### src/rtl/tik_sched.sv
// tik_sched: global tik scheduler with minimum period, step counting and overrun flag.
// Define TIK_SCHED_EXT_SYNC_EN to add the ext_sync lockstep input gating GAP->TIK_HI.
module tik_sched #(
   parameter int NODE_NUM = 4,
   parameter int PW       = 16,
   parameter int TW       = 16,
   parameter int TIK_HIGH = 4,
   parameter int SETTLE   = 4
) (
   input  logic                clk,
   input  logic                rst,
   input  logic                cfg_start,
   input  logic                cfg_stop,
   input  logic [PW-1:0]       cfg_period,
   input  logic [TW-1:0]       cfg_steps,
   input  logic [NODE_NUM-1:0] node_busy,
   input  logic                overrun_clr,
`ifdef TIK_SCHED_EXT_SYNC_EN
   input  logic                ext_sync,
`endif
   output logic                tik,
   output logic                running,
   output logic [TW-1:0]       step_cnt,
   output logic                done,
   output logic                overrun
);
   localparam int PH_MAX = TIK_HIGH > SETTLE ? TIK_HIGH : SETTLE;
   localparam int CW     = $clog2(PH_MAX + 1);
   typedef enum logic [2:0] {S_IDLE, S_TIK, S_SETTLE, S_WAIT, S_GAP} state_t;
   state_t        state, state_n;
   logic [CW-1:0] ph_cnt;
   logic [PW-1:0] per_cnt, period_l, per_last;
   logic [TW-1:0] steps_l;
   logic          stop_req, ext_ok, any_busy, last_step, wait_exit, tik_rise;
   assign any_busy  = |node_busy;
   assign per_last  = period_l - 1'b1;
   assign last_step = (steps_l != '0 && TW'(step_cnt + 1'b1) == steps_l) || stop_req;
   assign wait_exit = state == S_WAIT && !any_busy;
   assign tik_rise  = state != S_TIK && state_n == S_TIK;
`ifdef TIK_SCHED_EXT_SYNC_EN
   // seen_q only survives while parked in GAP, so earlier edges are forgotten
   logic [2:0] sync_q;
   logic       seen_q, sync_rise;
   assign sync_rise = sync_q[1] & ~sync_q[2];
   assign ext_ok    = seen_q | sync_rise;
   always_ff @(posedge clk or posedge rst)
      if (rst) begin
         sync_q <= '0;
         seen_q <= 1'b0;
      end else begin
         sync_q <= {sync_q[1:0], ext_sync};
         seen_q <= state == S_GAP && ext_ok;
      end
`else
   assign ext_ok = 1'b1;
`endif
   always_ff @(posedge clk or posedge rst)
      if (rst) state <= S_IDLE;
      else     state <= state_n;
   always_comb begin
      state_n = state;
      case (state)
         S_IDLE:   state_n = cfg_start && !cfg_stop ? S_TIK : S_IDLE;
         S_TIK:    state_n = ph_cnt == CW'(TIK_HIGH - 1) ? S_SETTLE : S_TIK;
         S_SETTLE: state_n = ph_cnt == CW'(SETTLE - 1) ? S_WAIT : S_SETTLE;
         S_WAIT:   state_n = any_busy ? S_WAIT : last_step ? S_IDLE : S_GAP;
         S_GAP:    state_n = (period_l == '0 || per_cnt >= per_last) && ext_ok ? S_TIK : S_GAP;
         default:  state_n = S_IDLE;
      endcase
   end
   always_ff @(posedge clk or posedge rst)
      if (rst) begin
         tik      <= 1'b0;
         running  <= 1'b0;
         done     <= 1'b0;
         overrun  <= 1'b0;
         step_cnt <= '0;
         ph_cnt   <= '0;
         per_cnt  <= '0;
         period_l <= '0;
         steps_l  <= '0;
         stop_req <= 1'b0;
      end else begin
         tik      <= state_n == S_TIK;
         running  <= state_n != S_IDLE;
         done     <= wait_exit && last_step;
         ph_cnt   <= state_n == state && (state == S_TIK || state == S_SETTLE) ? ph_cnt + 1'b1 : '0;
         per_cnt  <= tik_rise ? '0 : state != S_IDLE && !(&per_cnt) ? per_cnt + 1'b1 : per_cnt;
         stop_req <= state_n == S_IDLE ? 1'b0 : stop_req | (cfg_stop & state != S_IDLE);
         overrun  <= (state == S_WAIT && any_busy && period_l != '0 && per_cnt == per_last)
                     || (overrun && !overrun_clr);
         if (state == S_IDLE && tik_rise) begin
            period_l <= cfg_period;
            steps_l  <= cfg_steps;
            step_cnt <= '0;
         end else if (wait_exit) begin
            step_cnt <= step_cnt + 1'b1;
         end
      end
endmodule

### config.mk
export PLATFORM = asap7
export DESIGN_NAME = tik_sched
export DESIGN_NICKNAME = d
export VERILOG_FILES = /design/src/rtl/tik_sched.sv
export SDC_FILE = /design/constraint.sdc
export NUM_CORES = 1
export LEC_CHECK = 0
export BUFFER_PORTS_ARGS = -buffer_cell BUFx2_ASAP7_75t_R
export CORE_ASPECT_RATIO = 1.2
export CORE_MARGIN = 1.5
export CORE_UTILIZATION = 55
export CORNER = WC
export DETAILED_ROUTE_END_ITERATION = 8
export GPL_TIMING_DRIVEN = 1
export PLACE_DENSITY = 0.77
export SKIP_CTS_REPAIR_TIMING = 1
export SLEW_MARGIN = 30
export SYNTH_ARGS = -nofsm -noshare
export SYNTH_HDL_FRONTEND = slang
export SYNTH_SLANG_ARGS = --single-unit
### constraint.sdc
# times in ps, capacitances in fF
create_clock -name clk -period 1041 [get_ports clk]
set_input_delay 0 -clock clk [delete_from_list [all_inputs] [get_ports clk]]
set_output_delay 0 -clock clk [all_outputs]
set_load 5 [all_outputs]
**Word-level counts from Yosys, hierarchy flattened**

Cells that the tools add are included.

- Flip-flop bits (word level): 75
- Input port bits: 41
- Output and inout port bits: 20
- Word-level logic and storage cells: 72

- Add/subtract/negate cells: 4
- Order comparisons: 1
- Equality and inequality tests: 10
- Mux-type cells: 13
- Bitwise operators: 2
- Reductions and logical operators: 31

Operators by type and width:

| operator | count |
|---|---|
| 16-bit two-way mux | 4 |
| 16-bit by 1-bit adder with 16-bit output, second input constant | 2 |
| 16-bit equality test | 2 |
| 16-bit nonzero test | 2 |
| 16-bit greater-or-equal comparator | 1 |
| 16-bit logical NOT | 1 |
| 16-bit AND reduction | 1 |
| 16-bit by 1-bit subtractor with 16-bit output, second input constant | 1 |
| 3-bit one-hot mux with 5 select lines | 1 |
| 1-bit logical AND | 12 |
| 3-bit two-way mux | 4 |
| 3-bit by 2-bit equality test with 1-bit output, second input constant | 3 |
| 3-bit by 1-bit equality test with 1-bit output, second input constant | 2 |
| 3-bit logical NOT | 2 |
| 3-bit nonzero test | 2 |
| 1-bit logical NOT | 4 |
| 1-bit logical OR | 4 |
| 2-bit nonzero test | 2 |
| 4-bit OR reduction | 1 |
| 3-bit by 1-bit adder with 3-bit output, second input constant | 1 |
| 3-bit equality test | 1 |
| 3-bit equality test, second input constant | 1 |
| 1-bit two-way mux | 3 |
| 3-bit by 1-bit inequality test with 1-bit output, second input constant | 1 |
| other kinds (3) | 3 |

**Logic depth before layout (Yosys ltp)**

Gate-level depths: netlist of run 1.

- Depth after elaboration: 11
- Gate-level depth with buffers: 15
- Gate-level depth less buffers: 12

**Worst setup path after synthesis of run 1**

No wires, ideal clock.

- Path kind: register to register
- Start point: register period_l[6]
- End point: register per_cnt[15]
- Setup time: 10.9 ps
- Arrival time: 780.4 ps
- Data required time: 1,030.1 ps
- Setup slack: 249.7 ps
- Cell stages (with the launch flop): 15
- Buffers on the path: 2
- Clock period less this slack: 791.3 ps
- Path through: DFFASRHQNx1 BUFx2 AND4x1 AND3x1 AND5x1 FAx1 INVx1 AND4x1 NAND2x1 OA211x2 OR5x1 AO21x2 AO31x2 BUFx6f AND3x2

- Word-level cells in the longest chain between the ends: 8
- Elaborated cells on any way between the ends: 10
- Classes of those cells: add/sub: 1; order compare: 1; eq/ne: 1; mux: 3; reduce/logical: 4

Ends and longest elaborated chain:

| item | RTL line | text |
|---|---|---|
| start: declaration | 32 | `logic [PW-1:0] per_cnt, period_l, per_last;` |
| start signal: assignment | 93 | `period_l <= cfg_period;` |
| 16-bit by 1-bit subtractor with 16-bit output | 36 | `assign per_last = period_l - 1'b1;` |
| 16-bit greater-or-equal comparator | 67 | `S_GAP: state_n = (period_l == '0 \|\| per_cnt >= per_last) && ext_ok ? S_TIK : S_GAP;` |
| 1-bit logical OR (*) | 67 |  |
| 3-bit two-way mux (*) | 67 |  |
| 3-bit one-hot mux with 5 select lines (*) | 62 | `case (state)` |
| 3-bit by 1-bit equality test with 1-bit output (*) | 39 | `assign tik_rise = state != S_TIK && state_n == S_TIK;` |
| 1-bit logical AND (*) | 39 |  |
| 16-bit two-way mux / 2-bit nonzero test (equally long branches) | - |  |
| end signal: assignment | 88 | `per_cnt <= tik_rise ? '0 : state != S_IDLE && !(&per_cnt) ? per_cnt + 1'b1 : per_cnt;` |
| end: declaration | 32 |  |

Mark *: on every way between the ends. The rest lies on a longest branch, timed or not.
A chain may end at the register's enable or synchronous reset.

**Worst setup path after layout of run 1**

- Start point: register period_l[5]
- End point: register per_cnt[15]

Same word-level chain as after synthesis.

==> metrics.txt, run 1 <==
# TYPE chip_impl_metric gauge
chip_impl_metric{name="final_setup_violation_count",unit=""} 0
chip_impl_metric{name="timing.max_slew.rel_slack",unit="%"} 35.1
chip_impl_metric{name="io_pins",unit=""} 61
chip_impl_metric{name="place.detailed.hpwl",unit="um"} 1160
chip_impl_info{name="criticalPathCategory",value="flop to flop"} 1
chip_impl_metric{name="synthDistinctLibCells",unit=""} 40
chip_impl_info{name="clock_tree_from_tritoncts",value="built"} 1
chip_impl_metric{name="cp_max_fo",unit=""} 16
chip_impl_metric{name="report.final.slew_viol_count",unit=""} 0
chip_impl_metric{name="routedLengthm2",unit="um"} 564
chip_impl_metric{name="routed_via_density",unit=""} 6.78
chip_impl_info{name="leading_cell_types_by_count_after_synthesis",value="75 x DFFASRHQNx1_ASAP7_75t_R, 52 x INVx1_ASAP7_75t_R, 48 x NAND2x1_ASAP7_75t_R"} 1
chip_impl_info{name="synth_flop_cell",value="DFFASRHQNx1_ASAP7_75t_R"} 1
chip_impl_metric{name="power.ir.vdd_worst",unit="mV"} 1.89
chip_impl_metric{name="gr-total-overflow",unit=""} 0
chip_impl_metric{name="io_buffer_count",unit=""} 60
chip_impl_metric{name="insertedDiodeCount",unit=""} 0
chip_impl_metric{name="cap_viol_max_count",unit=""} 0
chip_impl_metric{name="yosysWarningCount",unit=""} 1
chip_impl_metric{name="synthesis.area",unit="sq um"} 75.3
chip_impl_metric{name="drt_pass1_iterations",unit=""} 2
chip_impl_metric{name="drt_iter0_drc",unit=""} 106
chip_impl_info{name="crit_chain",value="AND4x1, AND3x1, AND5x1, FAx1, INVx1, AND4x1, NAND2x1, OA211x2, OR5x1, AO21x2, AO31x2, AND3x2"} 1
chip_impl_metric{name="floorplan.die_area",unit="sq um"} 216
chip_impl_metric{name="finalWirelength",unit="um"} 1640
chip_impl_metric{name="antenna_left",unit=""} 0
chip_impl_metric{name="critical_path_required",unit="ps"} 1130
chip_impl_metric{name="avgRoutedWirePerCell",unit="um"} 1.92
chip_impl_metric{name="layout.core_utilization",unit="%"} 69.2
chip_impl_metric{name="core_region_area",unit="sq um"} 135
chip_impl_metric{name="yosys_register_bits",unit=""} 75
chip_impl_info{name="clk_root_buffer_cell",value="BUFx4_ASAP7_75t_R"} 1
chip_impl_metric{name="amount_of_wire_on_m4_after_detailed_routing",unit="um"} 130
chip_impl_metric{name="worstSkewPairLatency",unit="ps"} 95
chip_impl_metric{name="placed_cells",unit=""} 728
chip_impl_metric{name="synthesized_area_per_cell",unit="sq um"} 0.141
chip_impl_metric{name="final_nets",unit=""} 797
chip_impl_metric{name="setup-tns-final",unit="ps"} 0
chip_impl_metric{name="drive_above_1_share",unit="%"} 44.5
chip_impl_metric{name="hold_viol",unit=""} 0
chip_impl_info{name="cp_common_cell",value="AND4x1_ASAP7_75t_R"} 1
chip_impl_metric{name="fmax",unit="MHz"} 1130
chip_impl_metric{name="synth.yosys.seq_area_share",unit="%"} 37.7
chip_impl_metric{name="gpl_congestion",unit=""} 0.552
chip_impl_metric{name="grt_util_all_layers",unit="%"} 8.44
chip_impl_info{name="endpoint_kind",value="flop"} 1
chip_impl_metric{name="final.hold.worst_slack",unit="ps"} 4.93
chip_impl_metric{name="synth_top_area_share",unit="%"} 37.7
chip_impl_metric{name="area.growth.synth_to_final",unit="%"} 24.1
chip_impl_metric{name="min_period",unit="ps"} 887
chip_impl_metric{name="power_leakage",unit="nW"} 952
chip_impl_info{name="synthMostInstantiatedCell",value="DFFASRHQNx1_ASAP7_75t_R"} 1
chip_impl_metric{name="grt_max_degree",unit=""} 78
chip_impl_metric{name="postSynthCellCount",unit=""} 534
chip_impl_metric{name="floorplan.die.width",unit="um"} 13.7
chip_impl_metric{name="period_share",unit="%"} 85.2
chip_impl_metric{name="numCtsBuffers",unit=""} 9
chip_impl_metric{name="critPathMaxStageDelay",unit="ps"} 155
chip_impl_metric{name="floorplan.rows",unit=""} 47
chip_impl_info{name="synth_largest_area_cell",value="DFFASRHQNx1_ASAP7_75t_R"} 1
chip_impl_metric{name="max-clock-path-buffers",unit=""} 2
chip_impl_metric{name="drc_violations_left",unit=""} 0
chip_impl_metric{name="power.density",unit="nW/um^2"} 4070
chip_impl_metric{name="setup.reg_to_reg.worst_slack",unit="ps"} 154
chip_impl_info{name="rsz0062_at_grt",value="false"} 1
chip_impl_metric{name="asyncSetResetFlopFracSynth",unit="%"} 100
chip_impl_metric{name="max_slew.worst_pin.slew",unit="ps"} 208
chip_impl_metric{name="floorplan.initialDensity",unit="%"} 55.8
chip_impl_metric{name="finClkSkew",unit="ps"} 6.78
chip_impl_metric{name="final_cells",unit=""} 854
chip_impl_info{name="library_cell_contributing_the_largest_single_delay_on_the_critical_path",value="DFFASRHQNx1_ASAP7_75t_R"} 1
chip_impl_info{name="post_synth_main_area_contributors",value="DFFASRHQNx1_ASAP7_75t_R 38%, XNOR2x2_ASAP7_75t_R 7.2%, OA21x2_ASAP7_75t_R 6.2%"} 1
chip_impl_info{name="outcome",value="complete, no violations"} 1
chip_impl_metric{name="htree_num_levels",unit=""} 3
chip_impl_metric{name="routed-via-count",unit=""} 5788
chip_impl_info{name="nature_of_the_critical_path_startpoint",value="flop"} 1
chip_impl_metric{name="fp.dieH",unit="um"} 15.8
chip_impl_metric{name="m3WireLength",unit="um"} 897
chip_impl_metric{name="grt_pass1_wl",unit="um"} 2380
chip_impl_metric{name="number_of_global_route_vias_before_repair",unit=""} 4759
chip_impl_metric{name="worst_ep_arrival_time",unit="ps"} 976
chip_impl_metric{name="tritoncts_num_sinks",unit=""} 75
chip_impl_info{name="worstHoldPathType",value="input pin to asynchronous set/reset pin"} 1
chip_impl_metric{name="clkSlewWorstSetupHoldPaths",unit="ps"} 39
-- final cells by class --
type	instances	area [sq um]
Fill cell	663	41.5
Multi-Input combinational cell	368	41.5
Sequential cell	75	28.4
Timing Repair Buffer	174	13.5
Tie cell	75	3.28
Tap cell	94	2.74
Inverter	52	2.30
Clock buffer	11	1.33
Clock inverter	5	0.408
-- final timing paths --
kind / to / from / cells past startpoint
max in group asynchronous: per_cnt[3] / rst / 7
worst min-delay path: steps_l[11] / rst / 4
worst max-delay path: per_cnt[15] / period_l[5] / 12
worst min register to register: step_cnt[4] / step_cnt[4] / 1
worst max register to register: per_cnt[15] / period_l[5] / 12
min in group clk: overrun / overrun_clr / 6
-- power by group --
group	leakage (nW)	switching [mW]	internal [mW]
clock	29.7	0.0251	0.0203
sequential	175	0.0440	0.0951
combinational	747	0.0799	0.115
-- layout by cell type (no fill, tap or decap), types with 3 or more instances in the layout --
cell	n
BUFx2_ASAP7_75t_R	167
DFFASRHQNx1_ASAP7_75t_R	75
TIEHIx1_ASAP7_75t_R	75
INVx1_ASAP7_75t_R	51
NAND2x1_ASAP7_75t_R	48
OA21x2_ASAP7_75t_R	46
XNOR2x2_ASAP7_75t_R	34
AND3x1_ASAP7_75t_R	28
OR3x1_ASAP7_75t_R	23
XOR2x2_ASAP7_75t_R	19
AO21x1_ASAP7_75t_R	19
AND2x2_ASAP7_75t_R	16
OAI21x1_ASAP7_75t_R	16
AND4x1_ASAP7_75t_R	15
AOI21x1_ASAP7_75t_R	15
OR4x1_ASAP7_75t_R	13
OR2x2_ASAP7_75t_R	11
NOR2x1_ASAP7_75t_R	9
BUFx4_ASAP7_75t_R	9
OA211x2_ASAP7_75t_R	7
OR5x1_ASAP7_75t_R	7
AND5x1_ASAP7_75t_R	5
AOI211x1_ASAP7_75t_R	5
INVx3_ASAP7_75t_R	5
OAI22x1_ASAP7_75t_R	4
AO31x2_ASAP7_75t_R	4
NAND3x1_ASAP7_75t_R	4
BUFx10_ASAP7_75t_R	3
-- cells by family after synthesis --
logic type / synth area share [%]
other: 0.0580
AOI/OAI and AO/OA: 19.0
and+or+nand+nor: 23.8
adders and majority gates: 0.445
buffers and inverters: 7.14
DFF: 37.7
xor gates and xnor gates: 11.7
-- through the flow --
stage          instance area, sq um  power, mW  setup WS [ps]
2_1_floorplan                  78.6      0.297            250
4_1_cts                        84.8      0.358            166
5_1_grt                        93.5      0.393            135
3_3_place_gp                   82.8      0.310            202
3_5_place_dp                   83.0      0.313            173
6_report                       93.5      0.380            154
-- sequential cells by signal (all words and copies together), names as in the netlist --
| name | flops |
|---|---|
| done | 1 |
| overrun | 1 |
| tik | 1 |
| steps_l | 16 |
| stop_req | 1 |
| running | 1 |
| state | 3 |
| step_cnt | 16 |
| per_cnt | 16 |
| ph_cnt | 3 |
| period_l | 16 |
-- layer usage --
metal / track usage [%] / share of wire [%]
M2: 17.9 / 34
M3: 18.2 / 55
M4: 2.50 / 7.9
M5: 2.35 / 2.8
M6: 0 / 0
M7: 0 / 0
-- critical path: cells and delay by family (launching register included) --
| family | cells | cell delay [ps] |
|---|---|---|
| AOI/OAI and AO/OA | 3 | 169 |
| adders and majority gates | 1 | 128 |
| buffers and inverters | 1 | 30 |
| DFF | 1 | 155 |
| and+or+nand+nor | 7 | 397 |
(Power assumes the default switching activity.)
==> run 2, diff against run 1 <==
--- a/config.mk
+++ b/config.mk
@@ -6,13 +6,12 @@
 export NUM_CORES = 1
 export LEC_CHECK = 0
 export BUFFER_PORTS_ARGS = -buffer_cell BUFx2_ASAP7_75t_R
-export CORE_ASPECT_RATIO = 1.2
 export CORE_MARGIN = 1.5
 export CORE_UTILIZATION = 55
 export CORNER = WC
 export DETAILED_ROUTE_END_ITERATION = 8
 export GPL_TIMING_DRIVEN = 1
-export PLACE_DENSITY = 0.77
+export PLACE_DENSITY_LB_ADDON = 0.12
 export SKIP_CTS_REPAIR_TIMING = 1
 export SLEW_MARGIN = 30
 export SYNTH_ARGS = -nofsm -noshare
==> run 2 against run 1 <==
  * Combinational power hardly changed
  * Clock skew is 0.54 ps higher
  * Global-route usage shrank 0.25 points
  * Power shrank 0.98%
  * Non-clock buffer count rose by 1
  * Largest cell class unchanged
==> metrics.txt, run 2 (synthesis results as in run 1) <==
# TYPE chip_impl_metric gauge
chip_impl_metric{name="max_slew.worst_pin.slew",unit="ps"} 162
chip_impl_metric{name="area.growth.synth_to_final",unit="%"} 23.6
chip_impl_info{name="layout.cells.most_common_list",value="168 x BUFx2_ASAP7_75t_R, 75 x DFFASRHQNx1_ASAP7_75t_R, 75 x TIEHIx1_ASAP7_75t_R"} 1
chip_impl_metric{name="number_of_global_route_vias_before_repair",unit=""} 4714
chip_impl_metric{name="power.ir.vdd_worst",unit="mV"} 1.85
chip_impl_info{name="mostFrequentLayoutCell",value="BUFx2_ASAP7_75t_R"} 1
chip_impl_info{name="outcome",value="complete, no violations"} 1
chip_impl_info{name="crit_chain",value="AND3x1, AND3x1, AND5x1, FAx1, INVx1, AND4x1, NAND2x1, OA211x2, OR5x1, AO21x2, AO31x2, AND3x2"} 1
chip_impl_metric{name="antenna_left",unit=""} 0
chip_impl_metric{name="fp.dieH",unit="um"} 14.7
chip_impl_metric{name="io_pins",unit=""} 61
chip_impl_metric{name="final_setup_violation_count",unit=""} 0
chip_impl_metric{name="min_period",unit="ps"} 867
chip_impl_metric{name="grt_util_all_layers",unit="%"} 8.19
chip_impl_metric{name="worst_ep_arrival_time",unit="ps"} 957
chip_impl_metric{name="drt_pass1_iterations",unit=""} 3
chip_impl_metric{name="gpl_congestion",unit=""} 0.558
chip_impl_metric{name="final_nets",unit=""} 798
chip_impl_metric{name="hold_viol",unit=""} 0
chip_impl_info{name="clk_root_buffer_cell",value="BUFx4_ASAP7_75t_R"} 1
chip_impl_metric{name="max-clock-path-buffers",unit=""} 2
chip_impl_metric{name="routed_via_density",unit=""} 6.76
chip_impl_metric{name="grt_max_degree",unit=""} 79
chip_impl_metric{name="power.density",unit="nW/um^2"} 4040
chip_impl_metric{name="grt_pass1_wl",unit="um"} 2290
chip_impl_metric{name="report.final.slew_viol_count",unit=""} 0
chip_impl_metric{name="htree_num_levels",unit=""} 3
chip_impl_metric{name="cap_viol_max_count",unit=""} 0
chip_impl_info{name="path_delay_family",value="simple AND/OR/NAND/NOR gates"} 1
chip_impl_metric{name="drc_violations_left",unit=""} 0
chip_impl_metric{name="floorplan.die.width",unit="um"} 14.7
chip_impl_metric{name="insertedDiodeCount",unit=""} 0
chip_impl_metric{name="core_region_area",unit="sq um"} 132
chip_impl_metric{name="floorplan.initialDensity",unit="%"} 57.0
chip_impl_info{name="nature_of_the_critical_path_startpoint",value="flop"} 1
chip_impl_metric{name="setup-tns-final",unit="ps"} 0
chip_impl_metric{name="period_share",unit="%"} 83.3
chip_impl_metric{name="critPathBufInv",unit=""} 1
chip_impl_metric{name="worstSkewPairLatency",unit="ps"} 96
chip_impl_metric{name="fmax",unit="MHz"} 1150
chip_impl_metric{name="io_buffer_count",unit=""} 60
chip_impl_metric{name="drt_iter0_drc",unit=""} 93
chip_impl_metric{name="timing.max_slew.rel_slack",unit="%"} 49.3
chip_impl_info{name="library_cell_contributing_the_largest_single_delay_on_the_critical_path",value="DFFASRHQNx1_ASAP7_75t_R"} 1
chip_impl_metric{name="routed-via-count",unit=""} 5714
chip_impl_metric{name="critPathMaxStageDelay",unit="ps"} 144
chip_impl_info{name="cp_common_cell",value="AND3x1_ASAP7_75t_R"} 1
chip_impl_metric{name="gr-total-overflow",unit=""} 0
chip_impl_metric{name="tritoncts_num_sinks",unit=""} 75
chip_impl_info{name="clock_tree_from_tritoncts",value="built"} 1
chip_impl_metric{name="finClkSkew",unit="ps"} 7.32
chip_impl_metric{name="cp_max_fo",unit=""} 16
chip_impl_info{name="worstHoldPathType",value="input pin to flop"} 1
chip_impl_info{name="rsz0062_at_grt",value="false"} 1
chip_impl_metric{name="critical_path_required",unit="ps"} 1131
chip_impl_metric{name="floorplan.die_area",unit="sq um"} 216
chip_impl_info{name="criticalPathCategory",value="flop to flop"} 1
chip_impl_metric{name="fin_ws",unit="ps"} 174
chip_impl_metric{name="finalWirelength",unit="um"} 1570
chip_impl_metric{name="floorplan.rows",unit=""} 42
chip_impl_metric{name="design_power_total",unit="uW"} 376
chip_impl_metric{name="place_ws",unit="ps"} 183
chip_impl_metric{name="numCtsBuffers",unit=""} 9
chip_impl_metric{name="drive_above_1_share",unit="%"} 44.5
chip_impl_metric{name="clkSlewWorstSetupHoldPaths",unit="ps"} 37
chip_impl_info{name="endpoint_kind",value="flop"} 1
chip_impl_metric{name="place.detailed.hpwl",unit="um"} 1080
chip_impl_metric{name="avgRoutedWirePerCell",unit="um"} 1.86
chip_impl_metric{name="power_leakage",unit="nW"} 951
chip_impl_metric{name="setup.reg_to_reg.worst_slack",unit="ps"} 174
[run 2: changes by cell type in the layout (fill, tap and decap cells not counted), sizes merged]
cell,before,now
BUF,185,186
[run 2: layout make-up]
type / instances / area [sq um]
clock buffer: 11 / 1.30
clock inverter: 5 / 0.423
fill: 663 / 39.1
inverter: 52 / 2.30
multi-input combinational: 368 / 41.5
sequential: 75 / 28.4
tap: 84 / 2.45
tie: 75 / 3.28
timing repair buffer: 175 / 13.4
[run 2: per-stage QoR]
| stage | area [sq um] | utilization [%] | hold WS [ps] | std cells |
|---|---|---|---|---|
| floorplan | 78.6 | - | -7.84 | 608 |
| global placement | 82.5 | 62.4 | 18.5 | 716 |
| detailed placement | 82.9 | 62.7 | 19.0 | 719 |
| CTS | 84.6 | 64.0 | -89.9 | 735 |
| global route | 93.1 | 70.4 | 4.17 | 845 |
| finish | 93.1 | 70.4 | 9.24 | 845 |
[run 2: path summary, 6_finish.rpt]
check / start / end / cells after the start
min reg2reg: step_cnt[4] / step_cnt[4] / 1
min in group asynchronous: rst / steps_l[5] / 5
min: overrun_clr / overrun / 6
max in group asynchronous: rst / ph_cnt[1] / 6
max: period_l[0] / per_cnt[15] / 12
max reg2reg: period_l[0] / per_cnt[15] / 12
[run 2: power breakdown]
group | switching (mW) | internal [mW] | total (mW)
clock | 0.0248 | 0.0197 | 0.0445
sequential | 0.0424 | 0.0951 | 0.138
combinational | 0.0790 | 0.114 | 0.194
total | 0.146 | 0.229 | 0.376
[run 2: per-layer routing]
layer,GRT usage (%),vias to the layer above,routed length (um)
M1,-,2192,-
M2,19.9,3139,586
M3,15.4,343,784
M4,2.71,40,162
M5,2.19,0,38
M6,0,0,0
M7,0,-,0
[run 2: tightest hold or removal path, cell delays in order]
cell and delay (ps):
BUFx2_ASAP7_75t_R 20, BUFx2_ASAP7_75t_R 23, BUFx2_ASAP7_75t_R 23, BUFx2_ASAP7_75t_R 25
OAI21x1_ASAP7_75t_R 12, BUFx2_ASAP7_75t_R 27
==> run 3, diff against run 2 <==
--- a/config.mk
+++ b/config.mk
@@ -5,6 +5,7 @@
 export SDC_FILE = /design/constraint.sdc
 export NUM_CORES = 1
 export LEC_CHECK = 0
+export ABC_AREA = 1
 export BUFFER_PORTS_ARGS = -buffer_cell BUFx2_ASAP7_75t_R
 export CORE_MARGIN = 1.5
 export CORE_UTILIZATION = 55
==> constraint.sdc (replaced) <==
# times in ps, capacitances in fF
create_clock -name clk -period 890 [get_ports clk]
set_input_delay 0 -clock clk [delete_from_list [all_inputs] [get_ports clk]]
set_output_delay 0 -clock clk [all_outputs]
set_load 5 [all_outputs]
==> run 3 against run 2 <==
  * Combinational power rose by 15%
  * Global-route usage rose by 0.19 points
  * Area after synthesis rose by 7.6%
  * Final cell count rose by 13%
  * Sequential power fell by 12%
  * Synthesized cell count rose by 17%
  * Die area rose by 6.1%
  * Maximum frequency rose by 4.3%
  * Register-to-register slack got worse by 120 ps
  * Critical endpoint is now per_cnt[7]
  * Largest power group unchanged
  * Highest routed layer unchanged
==> metrics.txt, run 3 <==
# TYPE chip_impl_metric gauge
chip_impl_metric{name="max-clock-path-buffers",unit=""} 2
chip_impl_metric{name="synthesis.area",unit="sq um"} 81.1
chip_impl_metric{name="area.growth.synth_to_final",unit="%"} 22.6
chip_impl_metric{name="critical_path_required",unit="ps"} 947
chip_impl_metric{name="timing.max_slew.rel_slack",unit="%"} 34.7
chip_impl_metric{name="cap_viol_max_count",unit=""} 0
chip_impl_info{name="worstHoldPathType",value="input pin to flop"} 1
chip_impl_metric{name="worstSkewPairLatency",unit="ps"} 93
chip_impl_metric{name="net-switching-power",unit="uW"} 176
chip_impl_metric{name="synthesized_area_per_cell",unit="sq um"} 0.130
chip_impl_metric{name="power_leakage",unit="nW"} 995
chip_impl_metric{name="io_pins",unit=""} 61
chip_impl_metric{name="final_nets",unit=""} 904
chip_impl_metric{name="avgRoutedWirePerCell",unit="um"} 1.70
chip_impl_metric{name="fp.dieH",unit="um"} 15.1
chip_impl_metric{name="floorplan.rows",unit=""} 44
chip_impl_metric{name="floorplan.die.width",unit="um"} 15.1
chip_impl_metric{name="finalWirelength",unit="um"} 1620
chip_impl_metric{name="worst_ep_arrival_time",unit="ps"} 888
chip_impl_metric{name="io_buffer_count",unit=""} 60
chip_impl_info{name="rsz0062_at_grt",value="false"} 1
chip_impl_metric{name="tritoncts_num_sinks",unit=""} 75
chip_impl_metric{name="gpl_congestion",unit=""} 0.545
chip_impl_metric{name="power_switching_share",unit="%"} 45.1
chip_impl_metric{name="finClkSkew",unit="ps"} 7.61
chip_impl_metric{name="number_of_global_route_vias_before_repair",unit=""} 5301
chip_impl_metric{name="synth.yosys.seq_area_share",unit="%"} 35.1
chip_impl_metric{name="period_share",unit="%"} 93.4
chip_impl_metric{name="max_slew.worst_pin.slew",unit="ps"} 209
chip_impl_metric{name="routed-via-count",unit=""} 5968
chip_impl_metric{name="power.ir.vdd_worst",unit="mV"} 1.39
chip_impl_metric{name="final_setup_violation_count",unit=""} 0
chip_impl_info{name="clk_root_buffer_cell",value="BUFx4_ASAP7_75t_R"} 1
chip_impl_metric{name="internal_power",unit="uW"} 213
chip_impl_metric{name="min_period",unit="ps"} 831
chip_impl_metric{name="setup-tns-final",unit="ps"} 0
chip_impl_metric{name="synthDistinctLibCells",unit=""} 35
chip_impl_metric{name="gr-total-overflow",unit=""} 0
chip_impl_metric{name="drc_violations_left",unit=""} 0
chip_impl_metric{name="report.final.slew_viol_count",unit=""} 0
chip_impl_metric{name="core_region_area",unit="sq um"} 144
chip_impl_info{name="outcome",value="complete, no violations"} 1
chip_impl_metric{name="htree_num_levels",unit=""} 3
chip_impl_metric{name="antenna_left",unit=""} 0
chip_impl_info{name="crit_chain",value="NAND2x2, NOR2x2, NAND2x2, NOR3x1, NAND2x1, INVx1, FAx1, BUFx3, NOR3x1, NAND2x1, NOR2x1, NAND2x1, AOI21x1, OAI21x1, NOR2x2, AOI21x1"} 1
chip_impl_metric{name="grt_pass1_wl",unit="um"} 2490
chip_impl_metric{name="yosys_register_bits",unit=""} 75
chip_impl_metric{name="fmax",unit="MHz"} 1200
chip_impl_metric{name="power_frac_seq",unit="%"} 31.0
chip_impl_info{name="synth_largest_area_cell",value="DFFASRHQNx1_ASAP7_75t_R"} 1
chip_impl_info{name="cp_common_cell",value="NAND2x1_ASAP7_75t_R"} 1
chip_impl_info{name="library_cell_contributing_the_largest_single_delay_on_the_critical_path",value="DFFASRHQNx1_ASAP7_75t_R"} 1
chip_impl_metric{name="cp_max_fo",unit=""} 17
chip_impl_metric{name="drive_above_1_share",unit="%"} 31.5
chip_impl_metric{name="critPathMaxStageDelay",unit="ps"} 130
chip_impl_metric{name="synth_top_area_share",unit="%"} 35.1
chip_impl_info{name="leading_cell_types_by_count_after_synthesis",value="102 x NOR2x1_ASAP7_75t_R, 92 x INVx1_ASAP7_75t_R, 75 x DFFASRHQNx1_ASAP7_75t_R"} 1
chip_impl_metric{name="grt_util_all_layers",unit="%"} 8.38
chip_impl_metric{name="floorplan.initialDensity",unit="%"} 56.4
chip_impl_info{name="clock_tree_from_tritoncts",value="built"} 1
chip_impl_metric{name="place_ws",unit="ps"} 19.1
chip_impl_metric{name="asyncSetResetFlopFracSynth",unit="%"} 100
chip_impl_metric{name="fraction_of_power_consumed_by_the_clock_network",unit="%"} 11.9
chip_impl_info{name="mostFrequentLayoutCell",value="BUFx2_ASAP7_75t_R"} 1
chip_impl_metric{name="floorplan.die_area",unit="sq um"} 229
chip_impl_info{name="synth_flop_cell",value="DFFASRHQNx1_ASAP7_75t_R"} 1
chip_impl_metric{name="drt_iter0_drc",unit=""} 119
chip_impl_metric{name="final.hold.worst_slack",unit="ps"} 2.90
chip_impl_metric{name="postSynthCellCount",unit=""} 626
chip_impl_metric{name="numCtsBuffers",unit=""} 9
chip_impl_info{name="post_synth_main_area_contributors",value="DFFASRHQNx1_ASAP7_75t_R 35%, NOR2x1_ASAP7_75t_R 11%, NAND2x1_ASAP7_75t_R 6.9%"} 1
chip_impl_metric{name="fin_ws",unit="ps"} 59.0
chip_impl_info{name="criticalPathCategory",value="flop to flop"} 1
chip_impl_metric{name="critPathBufInv",unit=""} 2
chip_impl_metric{name="power.density",unit="nW/um^2"} 3920
chip_impl_metric{name="hold_viol",unit=""} 0
chip_impl_info{name="synthMostInstantiatedCell",value="NOR2x1_ASAP7_75t_R"} 1
chip_impl_metric{name="drt_pass1_iterations",unit=""} 4
chip_impl_info{name="endpoint_kind",value="flop"} 1
chip_impl_metric{name="place.detailed.hpwl",unit="um"} 1260
chip_impl_info{name="layout.cells.most_common_list",value="172 x BUFx2_ASAP7_75t_R, 102 x NOR2x1_ASAP7_75t_R, 91 x INVx1_ASAP7_75t_R"} 1
chip_impl_metric{name="yosysWarningCount",unit=""} 1
chip_impl_metric{name="grt_max_degree",unit=""} 45
chip_impl_info{name="path_delay_family",value="simple AND/OR/NAND/NOR gates"} 1
chip_impl_info{name="nature_of_the_critical_path_startpoint",value="flop"} 1
chip_impl_metric{name="clkSlewWorstSetupHoldPaths",unit="ps"} 36
chip_impl_metric{name="routed_via_density",unit=""} 6.27
chip_impl_metric{name="insertedDiodeCount",unit=""} 0
chip_impl_metric{name="layout.filler_cells",unit=""} 774
chip_impl_metric{name="combPwrFrac",unit="%"} 57.1
[run 3: logic make-up (layout without fill, tap and decap cells)]
logic type	after synthesis	in the layout	share of synthesized area (%)
buf+inv	120	284	7.80
fa+ha+maj	5	5	0.899
compound gates	140	140	19.0
flops	75	75	35.1
xor+xnor	38	38	7.51
other cells	1	75	0.0539
simple gates	247	247	29.7
[run 3: final cells by class]
type,instances,area (sq um),area share [%]
multi-input cells,430,46.3,46.6
inverters,95,4.23,4.25
tie cells,75,3.28,3.30
well taps,88,2.57,2.58
repair buffers,176,13.2,13.3
clock buffers,11,1.27,1.28
flip-flops and latches,75,28.4,28.6
clock inverters,2,0.160,0.161
[run 3: metal layers]
| layer | global-route usage, % | vias to the layer above | wire length (um) |
|---|---|---|---|
| M7 | 0 | - | 0 |
| M6 | 0 | 0 | 0 |
| M5 | 3.02 | 0 | 70 |
| M4 | 2.04 | 63 | 109 |
| M3 | 17.4 | 291 | 848 |
| M2 | 18.2 | 3229 | 591 |
| M1 | - | 2385 | - |
[run 3: final timing paths]
kind / from / to / slack (ps) / cells after the start
setup / recovery: period_l[1] / per_cnt[7] / 59 / 16
hold / removal: node_busy[3] / step_cnt[1] / 3 / 4
setup reg to reg: period_l[1] / per_cnt[7] / 59 / 16
hold reg to reg: step_cnt[15] / step_cnt[15] / 101 / 1
max in group asynchronous: rst / step_cnt[11] / 728 / 7
min in group asynchronous: rst / period_l[1] / 16 / 6
[run 3: power groups by stage]
| stage | Clock, mW | Sequential (mW) | Combinational, mW |
|---|---|---|---|
| finish | 0.0465 | 0.121 | 0.223 |
| global placement | 0 | 0.122 | 0.197 |
| CTS | 0.0471 | 0.121 | 0.201 |
| global route | 0.0498 | 0.123 | 0.234 |
| floorplan | 0 | 0.116 | 0.187 |
| detailed placement | 0 | 0.123 | 0.200 |
[run 3: metrics by stage]
step	cells	area (sq um)	util, %	power, mW
CTS	843	91.5	63.7	0.369
global route	952	99.5	69.2	0.406
global placement	828	89.6	62.3	0.319
finish	952	99.5	69.2	0.390
detailed placement	830	90.1	62.7	0.323
floorplan	700	84.3	-	0.303
[run 3: worst register-to-register path, delay by kind of cell, from the launching register on]
kind | cells | stage delay (ps)
buffers and inverters | 2 | 75
flip-flops | 1 | 130
adder cells (fa/ha/maj) | 1 | 76
AND/OR/NAND/NOR | 10 | 405
AO/OA/AOI/OAI | 3 | 109
